File: src/rtl/enet_gmii_tx_arbiter.sv
// Two-source GMII transmit arbiter: per-frame round-robin grant, preamble/SFD
// insertion, fixed inter-frame gap and conversion of source underrun to an error symbol.
module enet_gmii_tx_arbiter #(
  parameter int unsigned PREAMBLE_BYTES = 7,
  parameter int unsigned IFG_BYTES      = 12
) (
  input  logic        clk,
  input  logic        rst_n,
  input  logic [1:0]  s_valid,
  input  logic [15:0] s_data,
  input  logic [1:0]  s_last,
  output logic [1:0]  s_ready,
  output logic        gmii_tx_en,
  output logic        gmii_tx_er,
  output logic [7:0]  gmii_txd,
  output logic [1:0]  grant,
  output logic        frame_done,
  output logic        underrun
);

  typedef enum logic [2:0] {
    ST_IDLE  = 3'd0,
    ST_PRE   = 3'd1,
    ST_SFD   = 3'd2,
    ST_DATA  = 3'd3,
    ST_DRAIN = 3'd4,
    ST_IFG   = 3'd5
  } state_t;

  localparam logic [3:0] PRE_LAST   = 4'(PREAMBLE_BYTES - 1);
  localparam logic       PRE_SINGLE = (PREAMBLE_BYTES == 1);
  localparam logic [5:0] IFG_LAST   = 6'(IFG_BYTES - 1);
  localparam logic [7:0] PRE_BYTE   = 8'h55;
  localparam logic [7:0] SFD_BYTE   = 8'hD5;

  state_t      r_state;
  logic [1:0]  r_grant;
  logic        r_last_grant;
  logic [3:0]  r_pre_cnt;
  logic [5:0]  r_ifg_cnt;
  logic        r_tx_en;
  logic        r_tx_er;
  logic [7:0]  r_txd;
  logic        r_frame_done;
  logic        r_underrun;

  logic        w_src;
  logic        w_valid;
  logic        w_last;
  logic [7:0]  w_data;
  logic        w_any;
  logic        w_pick;
  logic [1:0]  w_pick_oh;

  // Granted-source view, round-robin pick and the ready strobe
  always_comb begin
    w_src   = r_grant[1];
    w_valid = s_valid[w_src];
    w_last  = s_last[w_src];
    w_data  = w_src ? s_data[15:8] : s_data[7:0];
    w_any   = |s_valid;
    // On contention the source that did not own the previous frame wins
    if (s_valid == 2'b11) begin
      w_pick = ~r_last_grant;
    end else if (s_valid[1]) begin
      w_pick = 1'b1;
    end else begin
      w_pick = 1'b0;
    end
    w_pick_oh = w_pick ? 2'b10 : 2'b01;
    if ((r_state == ST_DATA) || (r_state == ST_DRAIN)) begin
      s_ready = r_grant;
    end else begin
      s_ready = 2'b00;
    end
  end

  // Frame sequencer with registered GMII outputs and status pulses
  always_ff @(posedge clk or negedge rst_n) begin
    if (!rst_n) begin
      r_state      <= ST_IDLE;
      r_grant      <= 2'b00;
      r_last_grant <= 1'b1;
      r_pre_cnt    <= 4'd0;
      r_ifg_cnt    <= 6'd0;
      r_tx_en      <= 1'b0;
      r_tx_er      <= 1'b0;
      r_txd        <= 8'h00;
      r_frame_done <= 1'b0;
      r_underrun   <= 1'b0;
    end else begin
      r_tx_er      <= 1'b0;
      r_frame_done <= 1'b0;
      r_underrun   <= 1'b0;
      case (r_state)
        ST_IDLE: begin
          r_tx_en   <= 1'b0;
          r_txd     <= 8'h00;
          r_pre_cnt <= 4'd0;
          r_ifg_cnt <= 6'd0;
          if (w_any) begin
            r_grant      <= w_pick_oh;
            r_last_grant <= w_pick;
            r_tx_en      <= 1'b1;
            r_txd        <= PRE_BYTE;
            r_pre_cnt    <= 4'd1;
            r_state      <= PRE_SINGLE ? ST_SFD : ST_PRE;
          end else begin
            r_grant <= 2'b00;
          end
        end
        ST_PRE: begin
          r_tx_en   <= 1'b1;
          r_txd     <= PRE_BYTE;
          r_pre_cnt <= r_pre_cnt + 4'd1;
          if (r_pre_cnt == PRE_LAST) begin
            r_state <= ST_SFD;
          end else begin
            r_state <= ST_PRE;
          end
        end
        ST_SFD: begin
          r_tx_en <= 1'b1;
          r_txd   <= SFD_BYTE;
          r_state <= ST_DATA;
        end
        ST_DATA: begin
          r_tx_en <= 1'b1;
          if (w_valid) begin
            r_txd <= w_data;
            if (w_last) begin
              r_frame_done <= 1'b1;
              r_ifg_cnt    <= 6'd0;
              r_state      <= ST_IFG;
            end else begin
              r_state <= ST_DATA;
            end
          end else begin
            // Source starved mid-frame: one error symbol, then swallow the rest
            r_tx_er    <= 1'b1;
            r_txd      <= 8'h00;
            r_underrun <= 1'b1;
            r_state    <= ST_DRAIN;
          end
        end
        ST_DRAIN: begin
          r_tx_en <= 1'b0;
          r_txd   <= 8'h00;
          if (w_valid && w_last) begin
            r_ifg_cnt <= 6'd0;
            r_state   <= ST_IFG;
          end else begin
            r_state <= ST_DRAIN;
          end
        end
        ST_IFG: begin
          r_tx_en <= 1'b0;
          r_txd   <= 8'h00;
          if (r_ifg_cnt == IFG_LAST) begin
            r_grant   <= 2'b00;
            r_ifg_cnt <= 6'd0;
            r_state   <= ST_IDLE;
          end else begin
            r_ifg_cnt <= r_ifg_cnt + 6'd1;
            r_state   <= ST_IFG;
          end
        end
        default: begin
          r_state <= ST_IDLE;
          r_grant <= 2'b00;
          r_tx_en <= 1'b0;
          r_txd   <= 8'h00;
        end
      endcase
    end
  end

  assign gmii_tx_en = r_tx_en;
  assign gmii_tx_er = r_tx_er;
  assign gmii_txd   = r_txd;
  assign grant      = r_grant;
  assign frame_done = r_frame_done;
  assign underrun   = r_underrun;

endmodule

File: config.mk
export PLATFORM = asap7
export DESIGN_NAME = enet_gmii_tx_arbiter
export DESIGN_NICKNAME = d
export VERILOG_FILES = /design/src/rtl/enet_gmii_tx_arbiter.sv
export SDC_FILE = /design/constraint.sdc
export NUM_CORES = 1
export LEC_CHECK = 0
export BUFFER_PORTS_ARGS = -buffer_cell BUFx2_ASAP7_75t_R
export CAP_MARGIN = 30
export CORE_ASPECT_RATIO = 1.1
export CORE_MARGIN = 0.5
export CORE_UTILIZATION = 55
export CORNER = WC
export CTS_CLUSTER_DIAMETER = 5
export DETAILED_ROUTE_END_ITERATION = 8
export PLACE_DENSITY = 0.81
export SLEW_MARGIN = 0
export SYNTH_ARGS = -nofsm -noshare
export SYNTH_HDL_FRONTEND = slang
export SYNTH_SLANG_ARGS = --single-unit
File: constraint.sdc
# times in ps, capacitances in fF
create_clock -name clk -period 490 [get_ports clk]
set_input_delay 49 -clock clk [delete_from_list [all_inputs] [get_ports clk]]
set_output_delay 49 -clock clk [all_outputs]
set_load 1 [all_outputs]
==> results.md, run 1 <==
* Share of synthesized flip-flops with an asynchronous set or reset at between 90% and 100%
* Area Overhead vs Synth at 21.8%
* Max-slew violations at 0
* Most used flip-flop cell after synthesis: DFFASRHQNx1
* Full die area at ~56 µm²
* Final routed wirelength across all metal layers at 394 µm
* Portion of the post-synthesis area used by sequential elements at around 44%
* Maximum achievable frequency at roughly 2100 MHz
* Number of design-rule violations left by the first detailed-router iteration at 22
* Library cell used as clock root buffer: BUFx2
* Finish-stage setup viols at 0
* DR vias at between 1,500 and 2,000
* Number of iterations in the first detailed-routing pass at 3
* Data arrival time at the worst-slack endpoint at between 400 and 500 ps
* M3 routed WL at between 200 and 250 µm
* Worst setup EP type: primary output
* Number of port buffers at 37
* DPL Wire Length at ~320 µm
* Highest net fanout along the worst path at 14
* Worst setup slack before clock tree synthesis at 101 ps
* Deepest clock path buffer count at 2
* Boundary pin count at 38
* Antenna Cells at 0
* Setup skew after layout at 9.01 ps
* Post-route setup slack at between 20 and 25 ps
* Worst endpoint required time at between 400 and 500 ps
* CP Launch Type: flop
* Synth Register Bits at 27
* Insertion delay to the later sink of the worst-skew pair at 78 ps
* Overall global routing resource usage at a little under a tenth
* Most common cell after layout, fill and taps aside: BUFx2
* Crit path max-delay family: simple AND/OR/NAND/NOR gates
* Library cell contributing the largest single delay on the critical path: DFFASRHQNx1
* Hold Crit Class: in -> reg
* Pin count of the biggest net entering global routing at 28
* Most frequent cells in the layout: 45 x BUFx2, 28 x AO21x1, 27 x DFFASRHQNx1, 27 x TIEHIx1, 25 x INVx1
* Routability congestion estimate from global placement at around 0.5
* H-tree levels at 1
* DR WL/cell at ~1.4 µm
* M4 routed WL at around 27 µm
* Critical path, cell by cell: BUFx2 > NAND2x1 > NOR2x1 > NOR2x1 > NOR2x1 > BUFx2
* Peak VDD IR at 1.98 mV
* Status: finished, final reports clean
* Floorplan die width at between 7 and 8 µm
* Instance count along the most critical hold path at 2
* R2r worst-path depth at 5
* Delay contributed by the slowest stage of the critical path at approximately 110 ps
* Core box area at between 40 and 50 µm²
* Slew at the pin with the worst max-slew slack at around 180 ps
* Final Cycle Share at 95.5%
* Num Clock Sinks at 27
* Number of distinct standard cells referenced by the synthesized netlist at 30
* Most area-hungry cell type in the Yosys netlist: DFFASRHQNx1
* Maximum capacitance violations at 0
* Cell repeated most along the worst path: NOR2x1
* Placement Rows at 25
* Clock tree from TritonCTS: done
* Tmin final at between 400 and 500 ps
* Area of the mapped netlist at about 23 µm²
* CTS resizes at 0
* Total overflow reported by the global router at 0
* Post-DR vias/cell at 5.95
* Worst Path Class, Setup: reg -> out
* Ys Warns at 1
* M2 WL at 141 µm
* CTS Buf Count at 3
* Cell Pwr Density at 7410 nW/µm²
* Initial cell density of the core at a little under three fifths
* Total leakage power at between 0.2 and 0.3 µW
* Total number of cells along the worst setup path at 6
* Instance count of the mapped netlist at ~180
* Global-route wire length before repair at 675 µm
* Top-area cell type share of the netlist area at 44.3%
* DRC at 0
* Ratio of cells with drive above 1 in the final layout at 31.8%
* Detail Route Antenna Nets at 0
* Number of global-route vias before repair at roughly 1,700
* Final sum of negative setup slack at 0 ps
* Nets at roughly 260
* Unrepaired setup endpoints after global routing: false
* Floorplan die height at 7.80 µm
* Worst-case headroom to the max-slew limit at between 40% and 50%
* Clock transition at the registers of the reported paths at between 70 and 80 ps
* Cell types occupying the most area after synthesis: DFFASRHQNx1 44%, AO21x1 11%, AND2x2 5.7%
* Average size of a mapped cell at ~0.13 µm²
* Endpoints failing hold at 0
* Crit path buf inv count at 2
-- cell usage after synthesis, drive strengths merged (2+ instances only) --
master	n
OA211	3
AO221	2
DFFASRHQN	27
OR4	3
AO32	5
OAI21	3
NOR2	9
AND4	2
AO21	29
NAND2	10
AND2	16
BUF	11
INV	26
OR3	6
OA21	3
AND3	14
-- per-layer routing --
| layer | vias up | share of wire, % | track usage, % |
|---|---|---|---|
| M1 | 684 | - | - |
| M2 | 896 | 36 | 21.1 |
| M3 | 92 | 53 | 20.4 |
| M4 | 30 | 6.9 | 1.75 |
| M5 | 0 | 4.3 | 3.47 |
| M6 | 0 | 0 | 0 |
| M7 | - | 0 | 0 |
-- final timing paths --
kind,start,to,slack (ps)
worst max-delay path,r_state[0]$_DFFE_PN0P_,s_ready[1],22
worst min-delay path,s_valid[1],grant[1]$_DFFE_PN0P_,7
worst max register to register,r_state[1]$_DFFE_PN0P_,r_ifg_cnt[4]$_DFFE_PN0P_,86
worst min register to register,r_pre_cnt[2]$_DFFE_PN0P_,r_pre_cnt[2]$_DFFE_PN0P_,81
max in group asynchronous,rst_n,r_last_grant$_DFFE_PN1P_,389
min in group asynchronous,rst_n,gmii_tx_en$_DFF_PN0_,10
-- power breakdown --
group	leakage, µW	switching, µW	internal, µW
clock network	0.00424	15.7	5.92
registers	0.0583	14.1	63.0
logic	0.205	54.4	55.2
-- through the flow --
| stage | instances | power (µW) | util [%] | cell area [µm²] | hold WS (ps) |
|---|---|---|---|---|---|
| 2_1_floorplan | 201 | 172 | - | 24.3 | 6.16 |
| 3_3_place_gp | 280 | 187 | 67.3 | 27.7 | 82.7 |
| 6_report | 286 | 209 | 68.4 | 28.2 | 6.63 |
| 5_1_grt | 286 | 218 | 68.4 | 28.2 | 3.35 |
| 4_1_cts | 285 | 209 | 68.2 | 28.1 | 5.32 |
| 3_5_place_dp | 280 | 188 | 67.3 | 27.7 | 84.3 |
-- cell type report --
type | count | area, µm²
tie | 27 | 1.18
fill | 226 | 13.0
sequential | 27 | 10.2
timing repair buffer | 42 | 3.06
clock inverter | 1 | 0.0875
inverter | 26 | 1.15
multi-input combinational | 110 | 10.8
clock buffer | 3 | 0.219
tap | 50 | 1.46
-- kinds of logic (layout without fill, tap and decap cells) --
logic type	Yosys count	count (layout)	synth area share, %
simple gates	62	62	25.7
other cells	1	27	0.189
compound gates	48	48	20.9
flops	27	27	44.3
buf+inv	37	72	9.02
-- sequential cells by signal, indices dropped and copies added (netlist names) --
name and count:
r_ifg_cnt 6, gmii_tx_en 1, grant 2, r_last_grant 1, frame_done 1, r_state 3
underrun 1, r_pre_cnt 4, gmii_txd 8
-- timing repair --
item | 4_1_cts | 5_1_grt
hold buffers | 1 | 0
setup endpoints to repair | 0 | 2
hold endpoints to repair | 26 | 0
setup buffers | 0 | 1
Power figures use the tool's default switching activity.
==> inputs of run 2 (changes only) <==
--- a/config.mk
+++ b/config.mk
@@ -13,7 +13,8 @@
 export CORNER = WC
 export CTS_CLUSTER_DIAMETER = 5
 export DETAILED_ROUTE_END_ITERATION = 8
-export PLACE_DENSITY = 0.81
+export HOLD_SLACK_MARGIN = 3.0
+export PLACE_DENSITY_LB_ADDON = 0.1
 export SLEW_MARGIN = 0
 export SYNTH_ARGS = -nofsm -noshare
 export SYNTH_HDL_FRONTEND = slang
==> constraint.sdc (replaced) <==
# times in ps, capacitances in fF
create_clock -name clk -period 490 [get_ports clk]
set_input_delay 24.5 -clock clk [delete_from_list [all_inputs] [get_ports clk]]
set_output_delay 24.5 -clock clk [all_outputs]
set_load 1 [all_outputs]
==> results.md, run 2 (same netlist as run 1, synthesis figures left out) <==
* Status: finished, final reports clean
* Cells after DPL at 281 (+0.36%)
* Worst Path Class, Setup: reg -> out
* Endpoint of the worst-slack reg-to-reg timing path: grant[0]$_DFFE_PN0P_
* Post-DR vias/cell at 6.07 (+1.9%)
* Number of iterations in the first detailed-routing pass at 4 (+1)
* Ratio of cells with drive above 1 in the final layout at 36.4% (+4.6 points)
* Overall global routing resource usage at 10.7% (+1.2 points)
* Final sum of negative setup slack at 0 ps (unchanged)
* Hold Path End: frame_done$_DFF_PN0_
* Final routed wirelength across all metal layers at 455 µm (+15%)
* Crit path buf inv count at 2 (unchanged)
* Full die area at 56.0 µm² (unchanged)
* Worst endpoint required time at 466 ps (+25 ps)
* Total overflow reported by the global router at 0 (unchanged)
* Cell Pwr Density at 7240 nW/µm² (-2.3%)
* Floorplan die height at 7.80 µm (unchanged)
* Startpoint of the worst register-to-register path: r_state[1]$_DFFE_PN0P_
* Initial cell density of the core at 56.1% (unchanged)
* Data arrival time at the worst-slack endpoint at 430 ps (+11 ps)
* Num Clock Sinks at 27 (unchanged)
* Slew at the pin with the worst max-slew slack at 171 ps (-4.95 ps)
* Detail Route Antenna Nets at 0 (unchanged)
* Nets at 276 (+6.6%)
* Number of design-rule violations left by the first detailed-router iteration at 35 (+59%)
* DRC at 0 (unchanged)
* Maximum achievable frequency at 2200 MHz (+2.9%)
* CTS hold repair buffers at 18 (+17)
* Number of filler instances in the final layout at 195 (-14%)
* CP Launch Type: flop
* Critical path, cell by cell: INVx2 > AND3x2 > NOR2x1 > NOR2x1 > BUFx2
* Area taken by flip-flops and latches at 10.2 µm² (unchanged)
* Endpoints failing hold at 0 (unchanged)
* Maximum capacitance violations at 0 (unchanged)
* Pin count of the biggest net entering global routing at 27 (-3.6%)
* Most frequent cells in the layout: 63 x BUFx2, 28 x AO21x1, 27 x DFFASRHQNx1, 27 x TIEHIx1, 25 x INVx1
* Tmin final at 455 ps (-13.3 ps)
* Unrepaired setup endpoints after global routing: false
* Clock tree from TritonCTS: done
* Worst setup EP type: primary output
* Antenna Cells at 0 (unchanged)
* Finish-stage setup viols at 0 (unchanged)
* Highest net fanout along the worst path at 11 (-3)
* H-tree levels at 1 (unchanged)
* Library cell contributing the largest single delay on the critical path: DFFASRHQNx1
* Peak VDD IR at 1.99 mV (+0.79%)
* CTS Buf Count at 3 (unchanged)
* Startpoint of the worst hold path: s_last[0]
* DPL Wire Length at 331 µm (+4.9%)
* Largest register FFs at 8 (unchanged)
* Area occupied by multi-input gates at 10.8 µm² (unchanged)
* Area Overhead vs Synth at 27.0%
* DR WL/cell at 1.50 µm (+9.0%)
* Setup skew after layout at 7.97 ps (-1.04 ps)
* Number of port buffers at 37 (unchanged)
* Floorplan die width at 7.18 µm (unchanged)
* Final std cells w/o fill at 303 (+5.9%)
* Deepest clock path buffer count at 2 (unchanged)
* R2R setup slack at 62 ps (-24 ps)
* Routability congestion estimate from global placement at 0.511 (+0.89%)
* Core box area at 41.2 µm² (unchanged)
* Global-route wire length before repair at 748 µm (+11%)
* Boundary pin count at 38 (unchanged)
* Crit path max-delay family: flip-flops
* Number of global-route vias before repair at 1,771 (+6.8%)
* Total leakage power at 0.285 µW (+6.4%)
* Worst-case headroom to the max-slew limit at 46.6% (+1.5 points)
* DR vias at 1,838 (+8.0%)
* Most common cell after layout, fill and taps aside: BUFx2
* Insertion delay to the later sink of the worst-skew pair at 74 ps (-4 ps)
* Placement Rows at 25 (unchanged)
* CTS resizes at 0 (unchanged)
* Cell repeated most along the worst path: NOR2x1
* Final Cycle Share at 92.8% (-2.7 points)
* Setup repair bufs after CTS at 0 (unchanged)
* Instance count along the most critical hold path at 3 (+1)
* Clock transition at the registers of the reported paths at 67 ps (-8 ps)
* Delay contributed by the slowest stage of the critical path at 159 ps (+47 ps)
* Library cell used as clock root buffer: BUFx2
* R2r worst-path depth at 6 (+1)
* Hold Crit Class: in -> reg
* Max-slew violations at 0 (unchanged)
==> run 2: cell types whose count changed in the layout (fill, tap and decap cells not counted) <==
cell	previous run	this run
INVx4	1	0
BUFx2	45	63
==> run 2: worst max-delay path by stage <==
stage                                 startpoint                  endpoint  cells after the start
after floorplan           r_state[0]$_DFFE_PN0P_     gmii_txd[7]$_DFF_PN0_                      5
after global placement    r_state[1]$_DFFE_PN0P_  r_ifg_cnt[5]$_DFFE_PN0P_                      5
after detailed placement  r_state[1]$_DFFE_PN0P_      grant[1]$_DFFE_PN0P_                      5
after CTS                 r_state[1]$_DFFE_PN0P_                s_ready[1]                      5
after global routing      r_state[1]$_DFFE_PN0P_                s_ready[0]                      5
final                     r_state[1]$_DFFE_PN0P_                s_ready[1]                      5
==> run 2: tightest hold or removal path: cells and delay by family <==
| kind | cells | cell delay (ps) |
|---|---|---|
| compound gates | 1 | 34 |
| simple gates | 1 | 33 |
| buf+inv | 1 | 27 |
==> run 2: power breakdown <==
| part | internal [µW] | switching, µW |
|---|---|---|
| registers | 63.0 | 14.7 |
| clock network | 6.51 | 14.3 |
| logic | 57.7 | 56.3 |
| total | 127 | 85.3 |
==> run 2: routing by layer <==
| metal | global-route usage, % | wire, µm | vias to the layer above | part of all wire (%) |
|---|---|---|---|---|
| M1 | - | - | 718 | - |
| M2 | 22.7 | 147 | 963 | 32 |
| M3 | 24.0 | 247 | 131 | 54 |
| M4 | 1.60 | 41 | 26 | 9.0 |
| M5 | 3.63 | 19 | 0 | 4.2 |
| M6 | 0 | 0 | 0 | 0 |
| M7 | 0 | 0 | - | 0 |
==> run 2: area by class of cell <==
type | instances | area share (%)
repair buffers | 59 | 14.6
clock buffers | 4 | 0.993
well taps | 50 | 4.96
tie cells | 27 | 4.02
multi-input cells | 110 | 36.6
flip-flops and latches | 27 | 34.8
inverters | 26 | 3.92
==> run 2: per-stage QoR <==
step	power (µW)	hold slack [ps]	utilization (%)	cell area [µm²]	setup slack, ps
2_1_floorplan	172	-18.3	-	24.3	125
3_3_place_gp	186	64.6	67.4	27.8	105
3_5_place_dp	189	66.8	67.4	27.8	97.4
4_1_cts	212	6.89	71.3	29.4	35.6
5_1_grt	221	7.10	71.3	29.4	21.0
6_report	213	10.6	71.3	29.4	35.1
